Note: the PDK is modified. The flow below ran on ASAP7 with modified .lib files, in which the cells' delays, pin capacitances and power were randomly rescaled. The results are therefore not those of the original ASAP7. The other PDK files (.lef, .gds, wire RC) are unchanged.

`config.mk`:
```
export PLATFORM = asap7
export DESIGN_NAME = mem_arbiter
export DESIGN_NICKNAME = d
export VERILOG_FILES = /design/src/rtl/mem_arb_pkg.sv /design/src/rtl/mem_arbiter_rr_pick.sv /design/src/rtl/mem_arbiter.sv
export SDC_FILE = /design/constraint.sdc
export NUM_CORES = 1
export LEC_CHECK = 0
export ABC_AREA = 1
export BUFFER_PORTS_ARGS = -buffer_cell BUFx4_ASAP7_75t_R
export CORE_AREA = 1 1 18.1 13.2
export CORNER = TC
export CTS_CLUSTER_SIZE = 25
export DETAILED_ROUTE_END_ITERATION = 12
export DIE_AREA = 0 0 19.1 14.2
export HOLD_SLACK_MARGIN = 12.0
export PLACE_DENSITY = 0.75
export SLEW_MARGIN = 10
export SYNTH_ARGS = -nofsm -noshare
export SYNTH_HDL_FRONTEND = slang
export SYNTH_SLANG_ARGS = --single-unit
export TC_NLDM_LIB_FILES = /design/modified/asap7sc7p5t_AO_RVT_TT_nldm_211120.lib /design/modified/asap7sc7p5t_INVBUF_RVT_TT_nldm_220122.lib /design/modified/asap7sc7p5t_OA_RVT_TT_nldm_211120.lib /design/modified/asap7sc7p5t_SIMPLE_RVT_TT_nldm_211120.lib /design/modified/asap7sc7p5t_SEQ_RVT_TT_nldm_220123.lib
```
`constraint.sdc`:
```
# times in ps, capacitances in fF
create_clock -name clk -period 290 [get_ports clk]
set_clock_uncertainty 15 [all_clocks]
set_input_delay 0 -clock clk [delete_from_list [all_inputs] [get_ports clk]]
set_output_delay 0 -clock clk [all_outputs]
set_load 2 [all_outputs]
```
`src/rtl/mem_arb_pkg.sv`:
```
// mem_arb_pkg
//   Shared definitions for the LSU-to-data-port round-robin arbiter:
//   FSM state encoding, the error read-data pattern returned on a watchdog
//   expiry, and width helpers used by the arbiter and its picker.
package mem_arb_pkg;

  typedef enum logic [1:0] {
    IDLE = 2'd0,
    BUSY = 2'd1,
    RESP = 2'd2
  } arb_state_e;

  localparam logic [31:0] MEM_ARB_ERR_DATA = 32'hDEAD_BEEF;

  localparam int MEM_ARB_WDOG_MIN_W = 8;
  localparam int MEM_ARB_WDOG_MAX_W = 16;

  // Index width for a vector of n requesters (never below 1 bit).
  function automatic int idx_width(input int n);
    return (n > 1) ? $clog2(n) : 1;
  endfunction

  // Watchdog counter width: enough to hold limit-1, clamped to 8..16 bits.
  function automatic int wdog_width(input int limit);
    int w;
    w = $clog2(limit);
    if (w < MEM_ARB_WDOG_MIN_W) w = MEM_ARB_WDOG_MIN_W;
    if (w > MEM_ARB_WDOG_MAX_W) w = MEM_ARB_WDOG_MAX_W;
    return w;
  endfunction

endpackage

```
`src/rtl/mem_arbiter_rr_pick.sv`:
```
// rr_pick
//   Combinational round-robin priority select. Searches req upward starting
//   at rr_ptr, wrapping at N, and reports the first set bit.
//   Ports:
//     req     in  N    request vector
//     rr_ptr  in  IDW  index with highest priority this round
//     any_req out 1    at least one request is set
//     winner  out IDW  index of the selected requester (0 when none)
module rr_pick
  import mem_arb_pkg::*;
#(
  parameter int N   = 2,
  parameter int IDW = idx_width(N)
) (
  input  logic [N-1:0]   req,
  input  logic [IDW-1:0] rr_ptr,
  output logic           any_req,
  output logic [IDW-1:0] winner
);

  always_comb begin
    logic [IDW:0]   sum;
    logic [IDW-1:0] idx;
    sum     = '0;
    idx     = '0;
    any_req = 1'b0;
    winner  = '0;
    for (int i = 0; i < N; i++) begin
      // One extra bit so ptr+offset can exceed N before the wrap subtract.
      sum = {1'b0, rr_ptr} + (IDW+1)'(i);
      if (sum >= (IDW+1)'(N)) sum = sum - (IDW+1)'(N);
      idx = sum[IDW-1:0];
      if (!any_req && req[idx]) begin
        any_req = 1'b1;
        winner  = idx;
      end
    end
  end

endmodule

```
`src/rtl/mem_arbiter.sv`:
```
// mem_arbiter
//   Round-robin arbiter sharing the single DMEM/MMIO slave port between
//   NUM_MASTERS core LSUs. The winning request is registered onto the slave
//   port and held until s_ready; read data and a one-cycle m_ready pulse are
//   then returned to the winner.
//   Optional build macro: MEM_ARB_TIMEOUT_EN enables a BUSY watchdog that
//   completes a stuck access with m_err=1 and MEM_ARB_ERR_DATA after
//   TIMEOUT_CYCLES cycles. Without it m_err is constant 0.
//   Ports:
//     clk, rst_n                          clock, async active-low reset
//     m_req/m_we [NM]                     per-master request / write flag
//     m_addr/m_wdata/m_be (packed)        per-master address/data/byte enables
//     m_ready [NM]                        one-hot completion pulse
//     m_rdata, m_err                      shared read data, access error
//     s_req/s_we/s_addr/s_wdata/s_be      slave request port
//     s_rdata, s_ready                    slave response
//     grant_id                            current or last granted master
//     busy                                FSM is not IDLE
//
//   state | meaning
//   IDLE  | arbitrate among m_req, register winner onto slave port
//   BUSY  | slave port held stable, waiting for s_ready (or watchdog)
//   RESP  | m_ready/m_rdata presented for one cycle, no arbitration
module mem_arbiter
  import mem_arb_pkg::*;
#(
  parameter int NUM_MASTERS    = 2,
  parameter int ADDR_WIDTH     = 32,
  parameter int DATA_WIDTH     = 32,
  parameter int TIMEOUT_CYCLES = 256
) (
  input  logic                                 clk,
  input  logic                                 rst_n,
  input  logic [NUM_MASTERS-1:0]               m_req,
  input  logic [NUM_MASTERS-1:0]               m_we,
  input  logic [NUM_MASTERS*ADDR_WIDTH-1:0]    m_addr,
  input  logic [NUM_MASTERS*DATA_WIDTH-1:0]    m_wdata,
  input  logic [NUM_MASTERS*DATA_WIDTH/8-1:0]  m_be,
  output logic [NUM_MASTERS-1:0]               m_ready,
  output logic [DATA_WIDTH-1:0]                m_rdata,
  output logic                                 m_err,
  output logic                                 s_req,
  output logic                                 s_we,
  output logic [ADDR_WIDTH-1:0]                s_addr,
  output logic [DATA_WIDTH-1:0]                s_wdata,
  output logic [DATA_WIDTH/8-1:0]              s_be,
  input  logic [DATA_WIDTH-1:0]                s_rdata,
  input  logic                                 s_ready,
  output logic [idx_width(NUM_MASTERS)-1:0]    grant_id,
  output logic                                 busy
);

  localparam int IDW = idx_width(NUM_MASTERS);
  localparam int BW  = DATA_WIDTH / 8;

  if (NUM_MASTERS < 2 || NUM_MASTERS > 8) begin : g_bad_nm
    $error("mem_arbiter: NUM_MASTERS must be 2..8");
  end
  if (TIMEOUT_CYCLES < 2) begin : g_bad_to
    $error("mem_arbiter: TIMEOUT_CYCLES must be at least 2");
  end

  logic [ADDR_WIDTH-1:0] addr_a  [NUM_MASTERS];
  logic [DATA_WIDTH-1:0] wdata_a [NUM_MASTERS];
  logic [BW-1:0]         be_a    [NUM_MASTERS];

  for (genvar g = 0; g < NUM_MASTERS; g++) begin : g_unpack
    assign addr_a[g]  = m_addr[g*ADDR_WIDTH +: ADDR_WIDTH];
    assign wdata_a[g] = m_wdata[g*DATA_WIDTH +: DATA_WIDTH];
    assign be_a[g]    = m_be[g*BW +: BW];
  end

  arb_state_e             state_q, state_d;
  logic [IDW-1:0]         rr_ptr_q, rr_ptr_d;
  logic [IDW-1:0]         grant_id_q, grant_id_d;
  logic                   s_req_q, s_req_d;
  logic                   s_we_q, s_we_d;
  logic [ADDR_WIDTH-1:0]  s_addr_q, s_addr_d;
  logic [DATA_WIDTH-1:0]  s_wdata_q, s_wdata_d;
  logic [BW-1:0]          s_be_q, s_be_d;
  logic [NUM_MASTERS-1:0] m_ready_q, m_ready_d;
  logic [DATA_WIDTH-1:0]  m_rdata_q, m_rdata_d;

  logic                   any_req;
  logic [IDW-1:0]         winner;
  logic [NUM_MASTERS-1:0] grant_onehot;
  logic [IDW-1:0]         rr_next;

  rr_pick #(
    .N   (NUM_MASTERS),
    .IDW (IDW)
  ) u_rr_pick (
    .req     (m_req),
    .rr_ptr  (rr_ptr_q),
    .any_req (any_req),
    .winner  (winner)
  );

  assign grant_onehot = {{(NUM_MASTERS-1){1'b0}}, 1'b1} << grant_id_q;
  assign rr_next      = (grant_id_q == IDW'(NUM_MASTERS-1)) ? '0 : grant_id_q + IDW'(1);

`ifdef MEM_ARB_TIMEOUT_EN
  localparam int WDW = wdog_width(TIMEOUT_CYCLES);
  // Down-counter loaded on BUSY entry; expiry when it has reached zero
  // and s_ready is still low, i.e. TIMEOUT_CYCLES cycles after s_req rose.
  localparam logic [WDW-1:0] WDOG_LOAD = WDW'(TIMEOUT_CYCLES - 1);
  logic [WDW-1:0] wdog_q, wdog_d;
  logic           m_err_q, m_err_d;
`endif

  always_comb begin
    state_d    = state_q;
    rr_ptr_d   = rr_ptr_q;
    grant_id_d = grant_id_q;
    s_req_d    = s_req_q;
    s_we_d     = s_we_q;
    s_addr_d   = s_addr_q;
    s_wdata_d  = s_wdata_q;
    s_be_d     = s_be_q;
    m_ready_d  = '0;
    m_rdata_d  = m_rdata_q;
`ifdef MEM_ARB_TIMEOUT_EN
    wdog_d     = wdog_q;
    m_err_d    = 1'b0;
`endif
    unique case (state_q)
      IDLE: begin
        if (any_req) begin
          grant_id_d = winner;
          s_req_d    = 1'b1;
          s_we_d     = m_we[winner];
          s_addr_d   = addr_a[winner];
          s_wdata_d  = wdata_a[winner];
          s_be_d     = be_a[winner];
          state_d    = BUSY;
`ifdef MEM_ARB_TIMEOUT_EN
          wdog_d     = WDOG_LOAD;
`endif
        end
      end
      BUSY: begin
        if (s_ready) begin
          s_req_d   = 1'b0;
          m_rdata_d = s_we_q ? '0 : s_rdata;
          m_ready_d = grant_onehot;
          rr_ptr_d  = rr_next;
          state_d   = RESP;
        end
`ifdef MEM_ARB_TIMEOUT_EN
        else if (wdog_q == '0) begin
          s_req_d   = 1'b0;
          m_rdata_d = DATA_WIDTH'(MEM_ARB_ERR_DATA);
          m_err_d   = 1'b1;
          m_ready_d = grant_onehot;
          rr_ptr_d  = rr_next;
          state_d   = RESP;
        end else begin
          wdog_d = wdog_q - WDW'(1);
        end
`endif
      end
      RESP: begin
        state_d = IDLE;
      end
      default: begin
        state_d = IDLE;
      end
    endcase
  end

  always_ff @(posedge clk or negedge rst_n) begin
    if (!rst_n) begin
      state_q    <= IDLE;
      rr_ptr_q   <= '0;
      grant_id_q <= '0;
      s_req_q    <= 1'b0;
      s_we_q     <= 1'b0;
      s_addr_q   <= '0;
      s_wdata_q  <= '0;
      s_be_q     <= '0;
      m_ready_q  <= '0;
      m_rdata_q  <= '0;
    end else begin
      state_q    <= state_d;
      rr_ptr_q   <= rr_ptr_d;
      grant_id_q <= grant_id_d;
      s_req_q    <= s_req_d;
      s_we_q     <= s_we_d;
      s_addr_q   <= s_addr_d;
      s_wdata_q  <= s_wdata_d;
      s_be_q     <= s_be_d;
      m_ready_q  <= m_ready_d;
      m_rdata_q  <= m_rdata_d;
    end
  end

`ifdef MEM_ARB_TIMEOUT_EN
  always_ff @(posedge clk or negedge rst_n) begin
    if (!rst_n) begin
      wdog_q  <= '0;
      m_err_q <= 1'b0;
    end else begin
      wdog_q  <= wdog_d;
      m_err_q <= m_err_d;
    end
  end
  assign m_err = m_err_q;
`else
  assign m_err = 1'b0;
`endif

  assign s_req    = s_req_q;
  assign s_we     = s_we_q;
  assign s_addr   = s_addr_q;
  assign s_wdata  = s_wdata_q;
  assign s_be     = s_be_q;
  assign m_ready  = m_ready_q;
  assign m_rdata  = m_rdata_q;
  assign grant_id = grant_id_q;
  assign busy     = (state_q != IDLE);

endmodule

```
`asap7_excerpts/config.mk`:
```
# Some lines of asap7/config.mk
# The design's config.mk overrides what is set with ?=.
export DONT_USE_CELLS          = *x1p*_ASAP7* *xp*_ASAP7*
export DONT_USE_CELLS          += SDF* ICG*
export MIN_ROUTING_LAYER       ?= M2
export MIN_CLK_ROUTING_LAYER   ?= M4
export MAX_ROUTING_LAYER       ?= M7
```
`asap7_excerpts/tech.lef`:
```
# Some lines of asap7/lef/asap7_tech_1x_201209.lef
LAYER M2
  TYPE ROUTING ;
  DIRECTION HORIZONTAL ;
  WIDTH 0.018 ;
  PITCH 0.045 0.036 ;
END M2
LAYER M3
  TYPE ROUTING ;
  DIRECTION VERTICAL ;
  PITCH 0.036 ;
  WIDTH 0.018 ;
END M3
LAYER M4
  TYPE ROUTING ;
  DIRECTION HORIZONTAL ;
  PITCH 0.048 ;
  WIDTH 0.024 ;
END M4
LAYER M5
  TYPE ROUTING ;
  DIRECTION VERTICAL ;
  PITCH 0.048 ;
  WIDTH 0.024 ;
END M5
LAYER M6
  TYPE ROUTING ;
  DIRECTION HORIZONTAL ;
  PITCH 0.064 ;
  WIDTH 0.032 ;
END M6
LAYER M7
  TYPE ROUTING ;
  DIRECTION VERTICAL ;
  PITCH 0.064 ;
  WIDTH 0.032 ;
  TYPE ROUTING ;
  DIRECTION VERTICAL ;
END M7
# Some lines of asap7/lef/asap7sc7p5t_28_R_1x_220121a.lef
SITE asap7sc7p5t
  CLASS CORE ;
  SIZE 0.054 BY 0.270 ;
END asap7sc7p5t
```
`asap7_excerpts/setRC.tcl`:
```
# Some lines of asap7/setRC.tcl
# Resistance in kohm and capacitance in fF, per um of wire. Final timing uses extracted values instead.
set_layer_rc -layer M2 -resistance 4.62311E-02 -capacitance 1.84542E-01
set_layer_rc -layer M3 -resistance 3.63251E-02 -capacitance 1.53955E-01
set_layer_rc -layer M4 -resistance 2.03083E-02 -capacitance 1.89434E-01
set_layer_rc -layer M5 -resistance 1.93005E-02 -capacitance 1.71593E-01
set_layer_rc -layer M6 -resistance 1.18619E-02 -capacitance 1.76146E-01
set_layer_rc -layer M7 -resistance 1.25311E-02 -capacitance 1.47030E-01
set_wire_rc -signal -resistance 3.23151E-02 -capacitance 1.73323E-01
set_wire_rc -clock -resistance 5.13971E-02 -capacitance 1.44549E-01
```
`asap7_excerpts/modified/cells.lib`:
```
/* modified .lib (not the original values) */
/* Excerpt of the modified library that the flow read. It holds, for a selection of cell families,
   the type with the most instances after synthesis (run 1). It also covers part of the worst setup
   path after layout (run 1). Delay tables are given for some arcs of that path, cut to the rows and
   columns near its slews and loads. The other tables are samples, cut to their first index points.
   All files have the units and conditions of the first. Everything else is left out. */
/* /design/modified/asap7sc7p5t_AO_RVT_TT_nldm_211120.lib (modified) */
library (asap7sc7p5t_AO_RVT_TT_nldm_211120) {
  delay_model : table_lookup;
  capacitive_load_unit (1,ff);
  leakage_power_unit : "1pW";
  time_unit : "1ps";
  voltage_unit : "1V";
  nom_voltage : 0.7;
  lu_table_template (delay_template_7x7_x1) {
    variable_1 : input_net_transition;
    variable_2 : total_output_net_capacitance;
  }
  cell (AOI21x1_ASAP7_75t_R) {
    area : 0.11664;
    leakage_power () {
      value : 88.8713;
    }
    pin (Y) {
      direction : output;
      function : "(!A1 * !B) + (!A2 * !B)";
      max_capacitance : 23.04;
      timing () {
        related_pin : "A1";
        timing_sense : negative_unate;
        timing_type : combinational;
        cell_rise (delay_template_7x7_x1) {
          index_1 ("5, 10");
          index_2 ("0.36, 0.72, 1.44");
          values ( \
            "11.4313, 13.5692, 17.6769", \
            "13.1762, 15.2938, 19.4261" \
          );
        }
      }
    }
    pin (A1) {
      direction : input;
      capacitance : 1.1904;
    }
    pin (A2) {
      direction : input;
      capacitance : 1.03072;
    }
    pin (B) {
      direction : input;
      capacitance : 1.21378;
    }
  }
}
/* /design/modified/asap7sc7p5t_INVBUF_RVT_TT_nldm_220122.lib (modified) */
library (asap7sc7p5t_INVBUF_RVT_TT_nldm_211120) {
  lu_table_template (delay_template_7x7_x1) {
    variable_1 : input_net_transition;
    variable_2 : total_output_net_capacitance;
  }
  cell (BUFx2_ASAP7_75t_R) {
    area : 0.0729;
    leakage_power () {
      value : 170.532;
    }
    pin (Y) {
      direction : output;
      function : "A";
      max_capacitance : 92.16;
    }
    pin (A) {
      direction : input;
      capacitance : 0.587707;
    }
  }
  cell (BUFx6f_ASAP7_75t_R) {
    area : 0.1458;
    pin (Y) {
      direction : output;
      function : "A";
      max_capacitance : 184.32;
      timing () {
        related_pin : "A";
        timing_sense : positive_unate;
        timing_type : combinational;
        cell_rise (delay_template_7x7_x1) {
          index_1 ("10, 20, 40");
          index_2 ("5.76, 11.52");
          values ( \
            "29.9499, 36.721", \
            "35.1902, 41.9332", \
            "43.2332, 50.0503" \
          );
        }
      }
    }
    pin (A) {
      direction : input;
      capacitance : 1.32316;
    }
  }
  cell (INVx1_ASAP7_75t_R) {
    area : 0.04374;
    leakage_power () {
      value : 33.7648;
    }
    pin (Y) {
      direction : output;
      function : "!A";
      max_capacitance : 46.08;
    }
    pin (A) {
      direction : input;
      capacitance : 0.576533;
    }
  }
  cell (INVx2_ASAP7_75t_R) {
    area : 0.05832;
    pin (Y) {
      direction : output;
      function : "!A";
      max_capacitance : 92.16;
      timing () {
        related_pin : "A";
        timing_sense : negative_unate;
        timing_type : combinational;
        cell_rise (delay_template_7x7_x1) {
          index_1 ("20, 40, 80");
          index_2 ("1.44, 2.88");
          values ( \
            "10.5172, 14.0782", \
            "14.1255, 19.0793", \
            "19.0237, 25.8805" \
          );
        }
      }
    }
    pin (A) {
      direction : input;
      capacitance : 1.10931;
    }
  }
}
/* /design/modified/asap7sc7p5t_OA_RVT_TT_nldm_211120.lib (modified) */
library (asap7sc7p5t_OA_RVT_TT_nldm_211120) {
  lu_table_template (delay_template_7x7_x1) {
    variable_1 : input_net_transition;
    variable_2 : total_output_net_capacitance;
  }
  power_lut_template (power_template_7x7_x1) {
    variable_1 : input_transition_time;
    variable_2 : total_output_net_capacitance;
  }
  cell (OAI21x1_ASAP7_75t_R) {
    area : 0.11664;
    leakage_power () {
      value : 120.473;
    }
    pin (Y) {
      direction : output;
      function : "(!A1 * !A2) + (!B)";
      max_capacitance : 46.08;
      timing () {
        related_pin : "A2";
        timing_sense : negative_unate;
        timing_type : combinational;
        cell_fall (delay_template_7x7_x1) {
          index_1 ("20, 40");
          index_2 ("0.72, 1.44, 2.88");
          values ( \
            "12.6758, 15.3878, 20.3517", \
            "16.0308, 19.3069, 25.0521" \
          );
        }
      }
      internal_power () {
        related_pin : "B";
        when : "(!A1 * A2)";
        rise_power (power_template_7x7_x1) {
          index_1 ("5, 10, 20");
          index_2 ("0.72, 1.44");
          values ( \
            "0.306014, 0.309301", \
            "0.297101, 0.303053", \
            "0.293227, 0.294967" \
          );
        }
      }
    }
    pin (A1) {
      direction : input;
      capacitance : 1.14577;
    }
    pin (A2) {
      direction : input;
      capacitance : 0.981072;
    }
    pin (B) {
      direction : input;
      capacitance : 1.28821;
    }
  }
}
/* /design/modified/asap7sc7p5t_SIMPLE_RVT_TT_nldm_211120.lib (modified) */
library (asap7sc7p5t_SIMPLE_RVT_TT_nldm_211120) {
  lu_table_template (delay_template_7x7_x1) {
    variable_1 : input_net_transition;
    variable_2 : total_output_net_capacitance;
  }
  power_lut_template (power_template_7x7_x1) {
    variable_1 : input_transition_time;
    variable_2 : total_output_net_capacitance;
  }
  cell (NAND2x1_ASAP7_75t_R) {
    area : 0.08748;
    leakage_power () {
      value : 80.2872;
    }
    pin (Y) {
      direction : output;
      function : "(!A) + (!B)";
      max_capacitance : 46.08;
      timing () {
        related_pin : "A";
        timing_sense : negative_unate;
        timing_type : combinational;
        cell_rise (delay_template_7x7_x1) {
          index_1 ("5, 10, 20");
          index_2 ("0.72, 1.44");
          values ( \
            "18.7826, 24.1478", \
            "21.8874, 27.4287", \
            "28.5088, 33.9456" \
          );
        }
      }
    }
    pin (A) {
      direction : input;
      capacitance : 1.26743;
    }
    pin (B) {
      direction : input;
      capacitance : 1.26762;
    }
  }
  cell (NOR2x1_ASAP7_75t_R) {
    area : 0.08748;
    leakage_power () {
      value : 73.8565;
    }
    pin (Y) {
      direction : output;
      function : "(!A * !B)";
      max_capacitance : 46.08;
      timing () {
        related_pin : "A";
        timing_sense : negative_unate;
        timing_type : combinational;
        cell_rise (delay_template_7x7_x1) {
          index_1 ("5, 10, 20");
          index_2 ("0.72, 1.44, 2.88");
          values ( \
            "12.4398, 16.2004, 23.6087", \
            "14.4552, 18.2454, 25.6922", \
            "17.655, 21.8725, 29.3593" \
          );
        }
      }
      internal_power () {
        related_pin : "B";
        rise_power (power_template_7x7_x1) {
          index_1 ("5, 10, 20");
          index_2 ("0.72, 1.44");
          values ( \
            "0.177903, 0.18139", \
            "0.172263, 0.177628", \
            "0.16839, 0.171249" \
          );
        }
      }
    }
    pin (A) {
      direction : input;
      capacitance : 0.931265;
    }
    pin (B) {
      direction : input;
      capacitance : 0.945977;
    }
  }
  cell (OR2x6_ASAP7_75t_R) {
    area : 0.17496;
    pin (Y) {
      direction : output;
      function : "(A) + (B)";
      max_capacitance : 184.32;
      timing () {
        related_pin : "A";
        timing_sense : positive_unate;
        timing_type : combinational;
        cell_rise (delay_template_7x7_x1) {
          index_1 ("10, 20");
          index_2 ("2.88, 5.76");
          values ( \
            "21.6962, 24.4859", \
            "25.366, 28.1308" \
          );
        }
      }
    }
    pin (A) {
      direction : input;
      capacitance : 0.833743;
    }
    pin (B) {
      direction : input;
      capacitance : 0.822394;
    }
  }
  cell (OR3x1_ASAP7_75t_R) {
    area : 0.08748;
    leakage_power () {
      value : 102.738;
    }
    pin (Y) {
      direction : output;
      function : "(A) + (B) + (C)";
      max_capacitance : 46.08;
    }
    pin (A) {
      direction : input;
      capacitance : 0.485037;
    }
    pin (B) {
      direction : input;
      capacitance : 0.453511;
    }
    pin (C) {
      direction : input;
      capacitance : 0.453745;
    }
  }
  cell (TIEHIx1_ASAP7_75t_R) {
    area : 0.04374;
    leakage_power () {
      value : 0.990821;
    }
    pin (H) {
      direction : output;
      function : "1";
    }
  }
}
/* /design/modified/asap7sc7p5t_SEQ_RVT_TT_nldm_220123.lib (modified) */
library (asap7sc7p5t_SEQ_RVT_TT_nldm_220123) {
  lu_table_template (delay_template_7x7) {
    variable_1 : input_net_transition;
    variable_2 : total_output_net_capacitance;
  }
  power_lut_template (passive_power_template_7x1) {
    variable_1 : input_transition_time;
  }
  cell (DFFASRHQNx1_ASAP7_75t_R) {
    area : 0.37908;
    leakage_power () {
      value : 349.152;
    }
    pin (QN) {
      direction : output;
      function : "IQN";
      max_capacitance : 46.08;
      timing () {
        related_pin : "CLK";
        timing_sense : non_unate;
        timing_type : rising_edge;
        cell_fall (delay_template_7x7) {
          index_1 ("20, 40, 80");
          index_2 ("0.72, 1.44, 2.88");
          values ( \
            "65.4191, 72.0673, 82.4291", \
            "71.8692, 78.5254, 88.8902", \
            "81.216, 87.8941, 98.262" \
          );
        }
      }
    }
    pin (CLK) {
      direction : input;
      capacitance : 0.467528;
      internal_power () {
        when : "(!D * !RESETN * !SETN * !QN)";
        rise_power (passive_power_template_7x1) {
          index_1 ("5, 10");
          values ( \
            "0.221622, 0.21921" \
          );
        }
      }
    }
    pin (D) {
      direction : input;
      capacitance : 0.567296;
    }
    pin (RESETN) {
      direction : input;
      capacitance : 0.747188;
    }
    pin (SETN) {
      direction : input;
      capacitance : 1.09024;
    }
    ff (IQN,IQNN) {
      clear : "!SETN";
      clocked_on : "CLK";
      next_state : "!D";
      preset : "!RESETN";
    }
  }
}
```
(results with the modified .lib)
# Use of the excerpt's cells after synthesis (run 1)
# synth_cell_usage
cell	count	total_area_um2
OAI21x1	241	28.110
INVx1	109	4.768
DFFASRHQNx1	108	40.941
NOR2x1	72	6.299
OR3x1	34	2.974
BUFx2	34	2.479
NAND2x1	33	2.887
INVx2	2	0.117
BUFx6f	1	0.146
AOI21x1	1	0.117
TIEHIx1	1	0.044
types not in the excerpt (9)	23	3.528
all cells	659	92.408

# Slew, load and delay along the final worst setup path (run 1)
# Loads are pin plus wire capacitance. Wire resistance can move a delay away from a plain table lookup.
# layout_path_start
path_kind	reg-to-reg
launch_clk_at_ps	116.3
# layout_arcs
cell	arc	edge_in_out	input_wire_delay_ps	input_transition_ps	fanout	load_cap_fF	cell_delay_ps	t_out_ps
DFFASRHQNx1	CLK to QN	rise to fall	0.0	46.7	2	1.88	83.2	199.5
INVx2	A to Y	fall to rise	0.1	36.0	3	2.12	15.5	215.1
OR2x6	A to Y	rise to rise	0.2	17.9	2	4.62	26.1	241.4
BUFx12f	A to Y	rise to rise	0.3	13.6	2	3.80	27.4	269.1
BUFx3	A to Y	rise to rise	0.1	12.4	2	5.75	38.7	307.9
BUFx12f	A to Y	rise to rise	0.4	34.0	6	14.84	43.1	351.4
BUFx6f	A to Y	rise to rise	1.8	28.7	8	9.96	43.0	396.2
OAI21x1	A2 to Y	rise to fall	1.3	32.3	1	1.40	17.6	415.0
OAI21x1	B to Y	fall to rise	0.1	21.5	1	0.86	12.2	427.4
# layout_path_end
arrival_time_ps	427.5
t_required_ps	368.9
slack_ps	-58.6

(results with the modified .lib)
==> reports/qor.csv, run 1 <==
metric,value,unit
grt_setup_unrepaired,true,
clk_latency,118,ps
cp-end-kind,flop,
synth_top_cell_area_share,0.443,
place_congestion,0.555,
wl_m2,1.07,mm
status,"finished, violations left",
syn_inst,659,
synth_compound_area_frac,0.308,
grtUsageTotal,0.137,
syn2layout_area_growth,93.3,%
crit_type,reg -> reg,
synth_adder_area_share,0,
worst_slack,-58.6,ps
hold_class,in -> reg,
m4WireLength,645,um
finalCritPeriodShare,1.20,
wire_per_inst,2.30,um
drc,0,
cts-buffers-inserted,9,
placeableCoreArea,203,um^2
synth_top_area_cell,DFFASRHQNx1,
die_x,19.1,um
cellPowerDensity,16800,nW/um^2
ios,282,
ctsLongestPathBuffers,2,
ir_drop,6.51,mV
crit_fanout,8,
avgSynthCellArea,0.140,um^2
crit-reg2reg-launch,state_q[1],
critical_path.max_stage_delay,83,ps
hpwl,1.89,mm
rows,44,
relSlewSlack,0.557,
cap_violations,0,
hold_depth,5,
dieHeight,14.2,um
synth_warnings,1,
seq_area_frac_synth,0.443,
htreeDepth,3,
yosys.area_share.simple,0.134,
synthTopCellsByArea,"DFFASRHQNx1, OAI21x1, NOR2x1",
dr.pass1.iters,4,
cts_tree,done,
start_kind,flop,
cp.required,369,ps
regToRegSetupSlack,-59,ps
worst_pin_slew,142,ps
most-common-layout-cells,"BUFx2, BUFx4, OAI21x1",
cts_root_buffer,BUFx4,
grt_pass1_wl,4.60,mm
vias,10900,
finalCriticalPeriod,349,ps
wl,3.91,mm
crit_slowest_cell,DFFASRHQNx1,
failed_checks,"hold timing, setup timing",
worstSetupPathDepth,8,
min-delay-start,m_addr[14],
reg2reg_depth,8,
synth_xor_area_frac,0,
avgViaCountPerCell,6.42,
whs,-37.4,ps
endpoint,s_wdata[4],
ant_nets,0,
numPortBuffers,280,
setup_viol,106,
cts.sinks,108,
final_common_cell,BUFx2,
drt_iter0_drc,189,
clock.fmax,2870,MHz
wl_m3,1.97,mm
maxSlewViolCount,0,
overflow,0,
clkTransAtPathRegs,51,ps
critPathBufInv,5,
initial_core_util,0.456,
path_delay_family,buffers and inverters,
grt_max_degree,44,
synth_comb_area_leader,compound AO/OA/AOI/OAI gates,
rr_endpoint,s_wdata[4],
netlist-cell-type-count,20,
ys_seq_elements,108,
netlist_area,92.4,um^2
crit_arrival,427,ps
crit_chain,"INVx2, OR2x6, BUFx12f, BUFx3, BUFx12f, BUFx6f, OAI21x1, OAI21x1",
hold_viol,63,
drive_gt1_frac,0.567,
antenna_cells,0,
power,3.00,mW
die-area,271,um^2
p_leak,171,nW
fin_nets,1778,
cp-startpoint,state_q[1],
grt_pass1_vias,8651,
[flip-flops by register name, summed over array words and instances (netlist names)]
register  count
s_be          4
m_rdata      32
m_ready       2
s_req         1
state_q       2
s_wdata      32
s_addr       32
s_we          1
grant_id      1
rr_ptr_q      1
[cell type report]
class                      count  area, um^2
fill                         660        24.1
clock inverter                 5       0.335
clock buffer                  11        1.27
timing repair buffer         878        82.1
sequential                   108        40.9
tap                           88        2.57
inverter                     112        5.06
tie                          109        4.77
multi-input combinational    385        41.6
[stage by stage]
step / util / cells / area (um^2) / setup WS, ps / setup TNS, ps
after floorplan: - / 766 / 97.2 / -35.9 / -2487
after global placement: 0.638 / 1122 / 129 / -13.4 / -680
after detailed placement: 0.638 / 1122 / 129 / -14.6 / -708
after CTS: 0.776 / 1409 / 157 / -55.9 / -3674
after global routing: 0.881 / 1696 / 179 / -68.3 / -4764
final: 0.881 / 1696 / 179 / -58.6 / -3839
[worst min-delay path, delay by kind of cell]
| kind | cells | cell delay [ps] |
|---|---|---|
| AO/OA/AOI/OAI | 2 | 26 |
| buffers and inverters | 3 | 99 |
[cell families (layout without fill, tap and decap cells)]
| logic type | count (synthesis) | in the layout |
|---|---|---|
| flops | 108 | 108 |
| other cells | 2 | 109 |
| simple gates | 141 | 141 |
| compound gates | 244 | 244 |
| buf+inv | 164 | 1006 |
[routing by layer]
metal  vias to the layer above  part of all wire  track usage
M3                        1215              0.50        0.266
M7                           -                 0            0
M2                        5589              0.27        0.300
M4                         216              0.17       0.0670
M5                           0             0.056       0.0352
M6                           0                 0            0
M1                        3872                 -            -
[worst min-delay path by stage]
stage / to / slack (ps)
final: s_addr[14] / -37
after global routing: s_be[2] / -42
after CTS: s_wdata[0] / -98
after detailed placement: state_q[0] / 18
after global placement: state_q[0] / 18
after floorplan: grant_id / -39
[report_power, final]
group	leakage (nW)	total [mW]	switching, mW	internal, mW
clock network	2.16	0.221	0.151	0.0692
logic	147	2.05	1.13	0.922
registers	22.2	0.721	0.108	0.613
[cell usage after synthesis (all sizes together)]
master	number
OAI21	241
INV	112
DFFASRHQN	108
NOR2	73
BUF	52
OR3	34
NAND2	33
AO21	1
AOI21	1
OAI22	1
OR2	1
TIEHI	1
TIELO	1
[timing repair]
item	in CTS	in global routing
cloned	21	2
hold endpoints to repair	216	101
setup buffers	15	3
hold buffers	236	284
pin swaps	21	8
setup endpoints to repair	86	108
Power figures use the tool's default switching activity.
==> run 2: changes to the inputs <==
Settings changed: ABC_AREA 1 to 0, CORE_AREA 1 1 18.1 13.2 to 1 1 18 13.2, DIE_AREA 0 0 19.1 14.2 to 0 0 19 14.2.
(results with the modified .lib)
==> reports/qor.csv, run 2 <==
metric,value,unit,change
synth-main-ff-cell,DFFASRHQNx1,,unchanged
cellPowerDensity,15600,nW/um^2,was 16800 nW/um^2
wl_m2,1.16,mm,was 1.07 mm
clk_latency,121,ps,was 118 ps
setup_viol,112,,was 106
grtUsageTotal,0.132,,was 0.137
netlist-cell-type-count,21,,was 20
min-delay-start,m_wdata[10],,was m_addr[14]
seq_area_frac_synth,0.446,,was 0.443
finalCriticalPeriod,349,ps,about the same
grt_pass1_wl,4.49,mm,was 4.60 mm
wl,4.26,mm,was 3.91 mm
relSlewSlack,0.314,,was 0.557
netlist_area,91.9,um^2,was 92.4 um^2
antenna_cells,0,,unchanged
fin_nets,1864,,was 1778
cts.sinks,108,,unchanged
drt_iter0_drc,238,,was 189
place_congestion,0.547,,was 0.555
ctsLongestPathBuffers,2,,unchanged
final_core_util,0.903,,was 0.881
worst_slack,-58.8,ps,was -58.6 ps
crit-reg2reg-launch,state_q[1],,unchanged
min_to,s_wdata[10],,was s_addr[14]
ios,282,,unchanged
cp.required,370,ps,was 369 ps
ant_nets,0,,unchanged
drive_gt1_frac,0.615,,was 0.567
die-area,270,um^2,was 271 um^2
wire_per_inst,2.39,um,was 2.30 um
rr_endpoint,s_addr[12],,was s_wdata[4]
ys_top_cells_by_count,"INVx1, DFFASRHQNx1, AO21x1, NAND2x1",,"was OAI21x1, INVx1, DFFASRHQNx1, NOR2x1"
numPortBuffers,280,,unchanged
drc,0,,unchanged
cp-end-kind,flop,,unchanged
cts-buffers-inserted,9,,unchanged
regToRegSetupSlack,-59,ps,about the same
layout.cells.non_filler,1782,,was 1696
hold_depth,7,,was 5
start_kind,flop,,unchanged
synth_top_cell_area_share,0.446,,was 0.443
finalCritPeriodShare,1.20,,about the same
synthTopCellsByArea,"DFFASRHQNx1, AOI22x1, AO21x1",,"was DFFASRHQNx1, OAI21x1, NOR2x1"
synth_top_area_cell,DFFASRHQNx1,,unchanged
hold_class,in -> reg,,unchanged
ys_seq_elements,108,,unchanged
dr.pass1.iters,4,,unchanged
dpl.cell_count,1156,,was 1122
crit_arrival,429,ps,was 427 ps
p_leak,176,nW,was 171 nW
grt_max_degree,83,,was 44
cts_tree,done,,unchanged
reg2reg_depth,4,,was 8
grt_pass1_vias,8810,,was 8651
synth_warnings,1,,unchanged
rows,44,,unchanged
whs,4.00,ps,was -37.4 ps
critical_path.max_stage_delay,100,ps,was 83 ps
status,"finished, violations left",,unchanged
fill_cells,570,,was 660
hpwl,1.84,mm,was 1.89 mm
initial_core_util,0.456,,about the same
design_area,182,um^2,was 179 um^2
ir_drop,5.24,mV,was 6.51 mV
most-common-layout-cells,"BUFx2, BUFx4, INVx1, DFFASRHQNx1, TIEHIx1",,"was BUFx2, BUFx4, OAI21x1"
grt_setup_unrepaired,true,,unchanged
clkTransAtPathRegs,56,ps,was 51 ps
crit_type,reg -> reg,,unchanged
htreeDepth,3,,unchanged
wl_m3,2.21,mm,was 1.97 mm
cap_violations,0,,unchanged
cp-startpoint,state_q[1],,unchanged
crit_fanout,16,,was 8
placeableCoreArea,201,um^2,was 203 um^2
worst_pin_slew,220,ps,was 142 ps
hold_viol,0,,was 63
vias,11900,,was 10900
crit_slowest_cell,DFFASRHQNx1,,unchanged
syn_inst,705,,was 659
m4WireLength,688,um,was 645 um
place_area,127,um^2,was 129 um^2
async_reset_ff_frac,1.00,,unchanged
die_x,19,um,was 19.1 um
clock.fmax,2870,MHz,about the same
maxSlewViolCount,0,,unchanged
avgViaCountPerCell,6.69,,was 6.42
yosysMostFrequentCell,INVx1,,was OAI21x1
final_common_cell,BUFx2,,unchanged
cts_root_buffer,BUFx4,,unchanged
overflow,0,,unchanged
syn2layout_area_growth,97.9,%,was 93.3%
failed_checks,setup timing,,"was hold timing, setup timing"
dieHeight,14.2,um,unchanged
avgSynthCellArea,0.130,um^2,was 0.140 um^2
crit_chain,"OA211x2, BUFx6f, OA21x2, AOI22x1",,"was INVx2, OR2x6, BUFx12f, BUFx3, BUFx12f, BUFx6f, OAI21x1, OAI21x1"
[run 2: worst max path at each step]
stage | end | slack (ps) | cells after the start
CTS | s_addr[14] | -37 | 4
floorplan | s_wdata[22] | -21 | 5
detailed placement | m_rdata[2] | -28 | 5
global placement | m_rdata[2] | -23 | 5
finish | s_addr[12] | -59 | 4
global route | s_addr[14] | -57 | 4
[run 2: per-layer routing]
metal,part of all wire,vias to the layer above,track usage
M2,0.27,6083,0.287
M3,0.52,1447,0.255
M7,0,-,0
M5,0.048,2,0.0406
M6,0.00023,0,0
M1,-,4151,-
M4,0.16,236,0.0659
[run 2: worst max-delay path: cells and delay by family (launching register included)]
| kind | cells | cell delay (ps) |
|---|---|---|
| buffers and inverters | 1 | 59 |
| AO/OA/AOI/OAI | 3 | 141 |
| flip-flops | 1 | 100 |
[run 2: logic make-up (layout without fill, tap and decap cells)]
logic type | count (synthesis) | count (layout) | share of synthesized area
AO/OA/AOI/OAI | 244 | 245 | 0.288
other | 2 | 109 | 0.000952
flip-flops | 108 | 108 | 0.446
buffers and inverters | 242 | 1123 | 0.151
AND/OR/NAND/NOR | 109 | 109 | 0.114
[run 2: power breakdown]
part / switching, mW / internal [mW] / total, mW
Clock: 0.175 / 0.0590 / 0.234
Combinational: 0.953 / 0.896 / 1.85
Sequential: 0.141 / 0.604 / 0.746
[run 2: timing repair]
item                       in CTS  in global routing
pin swaps                      18                  2
hold endpoints to repair      215                110
setup endpoints to repair     109                151
setup buffers                   6                 36
cloned                         25                  3
hold buffers                  242                298
[run 2: layout make-up]
| type | count | area [um^2] | share of cell area |
|---|---|---|---|
| repair buffers | 928 | 83.2 | 0.457 |
| flip-flops and latches | 108 | 40.9 | 0.225 |
| multi-input cells | 354 | 40.1 | 0.221 |
| inverters | 179 | 8.00 | 0.0440 |
| tie cells | 109 | 4.77 | 0.0262 |
| well taps | 88 | 2.57 | 0.0141 |
| clock inverters | 7 | 1.34 | 0.00738 |
| clock buffers | 9 | 0.919 | 0.00505 |
[run 2: per-stage QoR]
| step | power [mW] | setup TNS (ps) | setup slack (ps) |
|---|---|---|---|
| floorplan | 1.63 | -1403 | -21.2 |
| global placement | 2.10 | -1633 | -22.8 |
| detailed placement | 2.10 | -1970 | -27.9 |
| CTS | 2.53 | -3030 | -37.2 |
| global route | 2.89 | -4860 | -56.9 |
| finish | 2.83 | -4487 | -58.8 |
==> run 3: changes to the inputs <==
Settings changed: BUFFER_PORTS_ARGS -buffer_cell BUFx4_ASAP7_75t_R to -buffer_cell BUFx2_ASAP7_75t_R.
(results with the modified .lib)
==> reports/qor.csv, run 3 (same netlist as run 2, synthesis figures left out) <==
metric,value,unit,change
power,2.40,mW,was 2.83 mW
dieHeight,14.2,um,unchanged
cts-buffers-inserted,9,,unchanged
cellPowerDensity,14900,nW/um^2,was 15600 nW/um^2
ios,282,,unchanged
final_common_cell,BUFx2,,unchanged
switching_share,0.463,,was 0.449
most-common-layout-cells,"BUFx2, INVx1, DFFASRHQNx1, TIEHIx1, AO21x1",,"was BUFx2, BUFx4, INVx1, DFFASRHQNx1, TIEHIx1"
setup_viol,109,,was 112
relSlewSlack,0.225,,was 0.314
place_congestion,0.556,,was 0.547
wire_per_inst,2.00,um,was 2.39 um
finalCritPeriodShare,1.16,,was 1.20
clkTransAtPathRegs,56,ps,about the same
final_core_util,0.797,,was 0.903
die_x,19,um,unchanged
critical_path.max_stage_delay,96,ps,was 100 ps
htreeDepth,3,,unchanged
initial_core_util,0.456,,unchanged
power.internal,1.29,mW,was 1.56 mW
crit_arrival,430,ps,was 429 ps
hpwl,1.76,mm,was 1.84 mm
seq_power_share,0.312,,was 0.264
ctsLongestPathBuffers,2,,unchanged
numPortBuffers,280,,unchanged
placeableCoreArea,201,um^2,unchanged
hold_viol,50,,was 0
syn2layout_area_growth,74.6,%,was 97.9%
failed_checks,"hold timing, setup timing",,was setup timing
crit_type,reg -> reg,,unchanged
cap_violations,0,,unchanged
drt_iter0_drc,227,,was 238
status,"finished, violations left",,unchanged
crit_fanout,34,,was 16
start_kind,flop,,unchanged
vias,10900,,was 11900
top_layer,M7,,was M6
hold_class,in -> reg,,unchanged
grt_pass1_vias,8608,,was 8810
p_leak,137,nW,was 176 nW
wl_m2,988,um,was 1.16 mm
fin_setup_tns,-3191,ps,was -4487 ps
die-area,270,um^2,unchanged
fill_cells,840,,was 570
rows,44,,unchanged
cp.required,384,ps,was 370 ps
crit_chain,"NAND2x2, BUFx12f, AO21x1, AOI22x1",,"was OA211x2, BUFx6f, OA21x2, AOI22x1"
grt_pass1_wl,4.21,mm,was 4.49 mm
cts_root_buffer,BUFx4,,unchanged
wl,3.39,mm,was 4.26 mm
finalCriticalPeriod,336,ps,was 349 ps
pre_cts_ws,-19.6,ps,was -27.9 ps
maxSlewViolCount,0,,unchanged
drc,0,,unchanged
cts.sinks,108,,unchanged
cp-end-kind,flop,,unchanged
power_frac_clock,0.098,,was 0.083
clock.fmax,2970,MHz,was 2870 MHz
wl_m3,1.74,mm,was 2.21 mm
crit_slowest_cell,DFFASRHQNx1,,unchanged
grtUsageTotal,0.122,,was 0.132
grt_setup_unrepaired,true,,unchanged
switching_power,1.11,mW,was 1.27 mW
worst_slack,-46.1,ps,was -58.8 ps
ir_drop,5.03,mV,was 5.24 mV
drive_gt1_frac,0.583,,was 0.615
clk_latency,116,ps,was 121 ps
pwr-share-comb,0.589,,was 0.654
fin_nets,1776,,was 1864
worst_pin_slew,248,ps,was 220 ps
ant_nets,0,,unchanged
m4WireLength,491,um,was 688 um
dr.pass1.iters,4,,unchanged
cts_tree,done,,unchanged
grt_max_degree,90,,was 83
antenna_cells,0,,unchanged
avgViaCountPerCell,6.41,,was 6.69
whs,-21.9,ps,was 4.00 ps
overflow,0,,unchanged
## run 3: cell type report
type                    count  area, um^2  share of cell area
repair buffers            841        64.9               0.405
inverters                 179        7.98              0.0497
clock inverters             6        1.04             0.00645
clock buffers              10        1.12             0.00700
flip-flops and latches    108        40.9               0.255
well taps                  88        2.57              0.0160
tie cells                 109        4.77              0.0297
multi-input cells         353        37.1               0.231
## run 3: power by group through the flow
stage                     Sequential [mW]  Combinational, mW  Clock (mW)
after detailed placement            0.754               1.22           0
final                               0.749               1.41       0.236
after CTS                           0.741               1.31       0.238
after floorplan                     0.739              0.887           0
after global routing                0.758               1.47       0.250
after global placement              0.752               1.21           0
## run 3: repair_timing
action | 4_1_cts | 5_1_grt
hold buffers | 235 | 284
gates resized for setup | 34 | 8
setup buffers | 3 | 0
pin swaps | 29 | 7
gates cloned | 5 | 2
endpoints found under the hold margin | 216 | 106
endpoints found under the setup margin | 105 | 110
## run 3: metrics by stage
stage	std cells	cell area [um^2]
6_report	1694	160
3_5_place_dp	1149	118
5_1_grt	1694	160
3_3_place_gp	1149	118
2_1_floorplan	812	96.8
4_1_cts	1408	139
## run 3: worst paths after layout
path / endpoint / slack (ps) / depth (start not counted) / startpoint
max in group asynchronous: m_rdata[13] / 67 / 6 / rst_n
min in group asynchronous: s_wdata[30] / 18 / 5 / rst_n
worst min-delay path: m_rdata[25] / -22 / 5 / s_rdata[25]
worst min register to register: s_wdata[6] / 53 / 1 / s_wdata[6]
worst max register to register: s_we / -46 / 4 / rr_ptr_q
worst max-delay path: s_we / -46 / 4 / rr_ptr_q
## run 3: worst max-delay path: cells and delay by family (launching register included)
| kind | cells | cell delay (ps) |
|---|---|---|
| DFF | 1 | 96 |
| and+or+nand+nor | 1 | 78 |
| AOI/OAI and AO/OA | 2 | 64 |
| buffers and inverters | 1 | 64 |
## run 3: metal layers
metal,up-vias,GRT usage
M3,1073,0.239
M5,2,0.0376
M4,207,0.0590
M2,5594,0.261
M7,-,0.000865
M1,3973,-
M6,2,0.000235
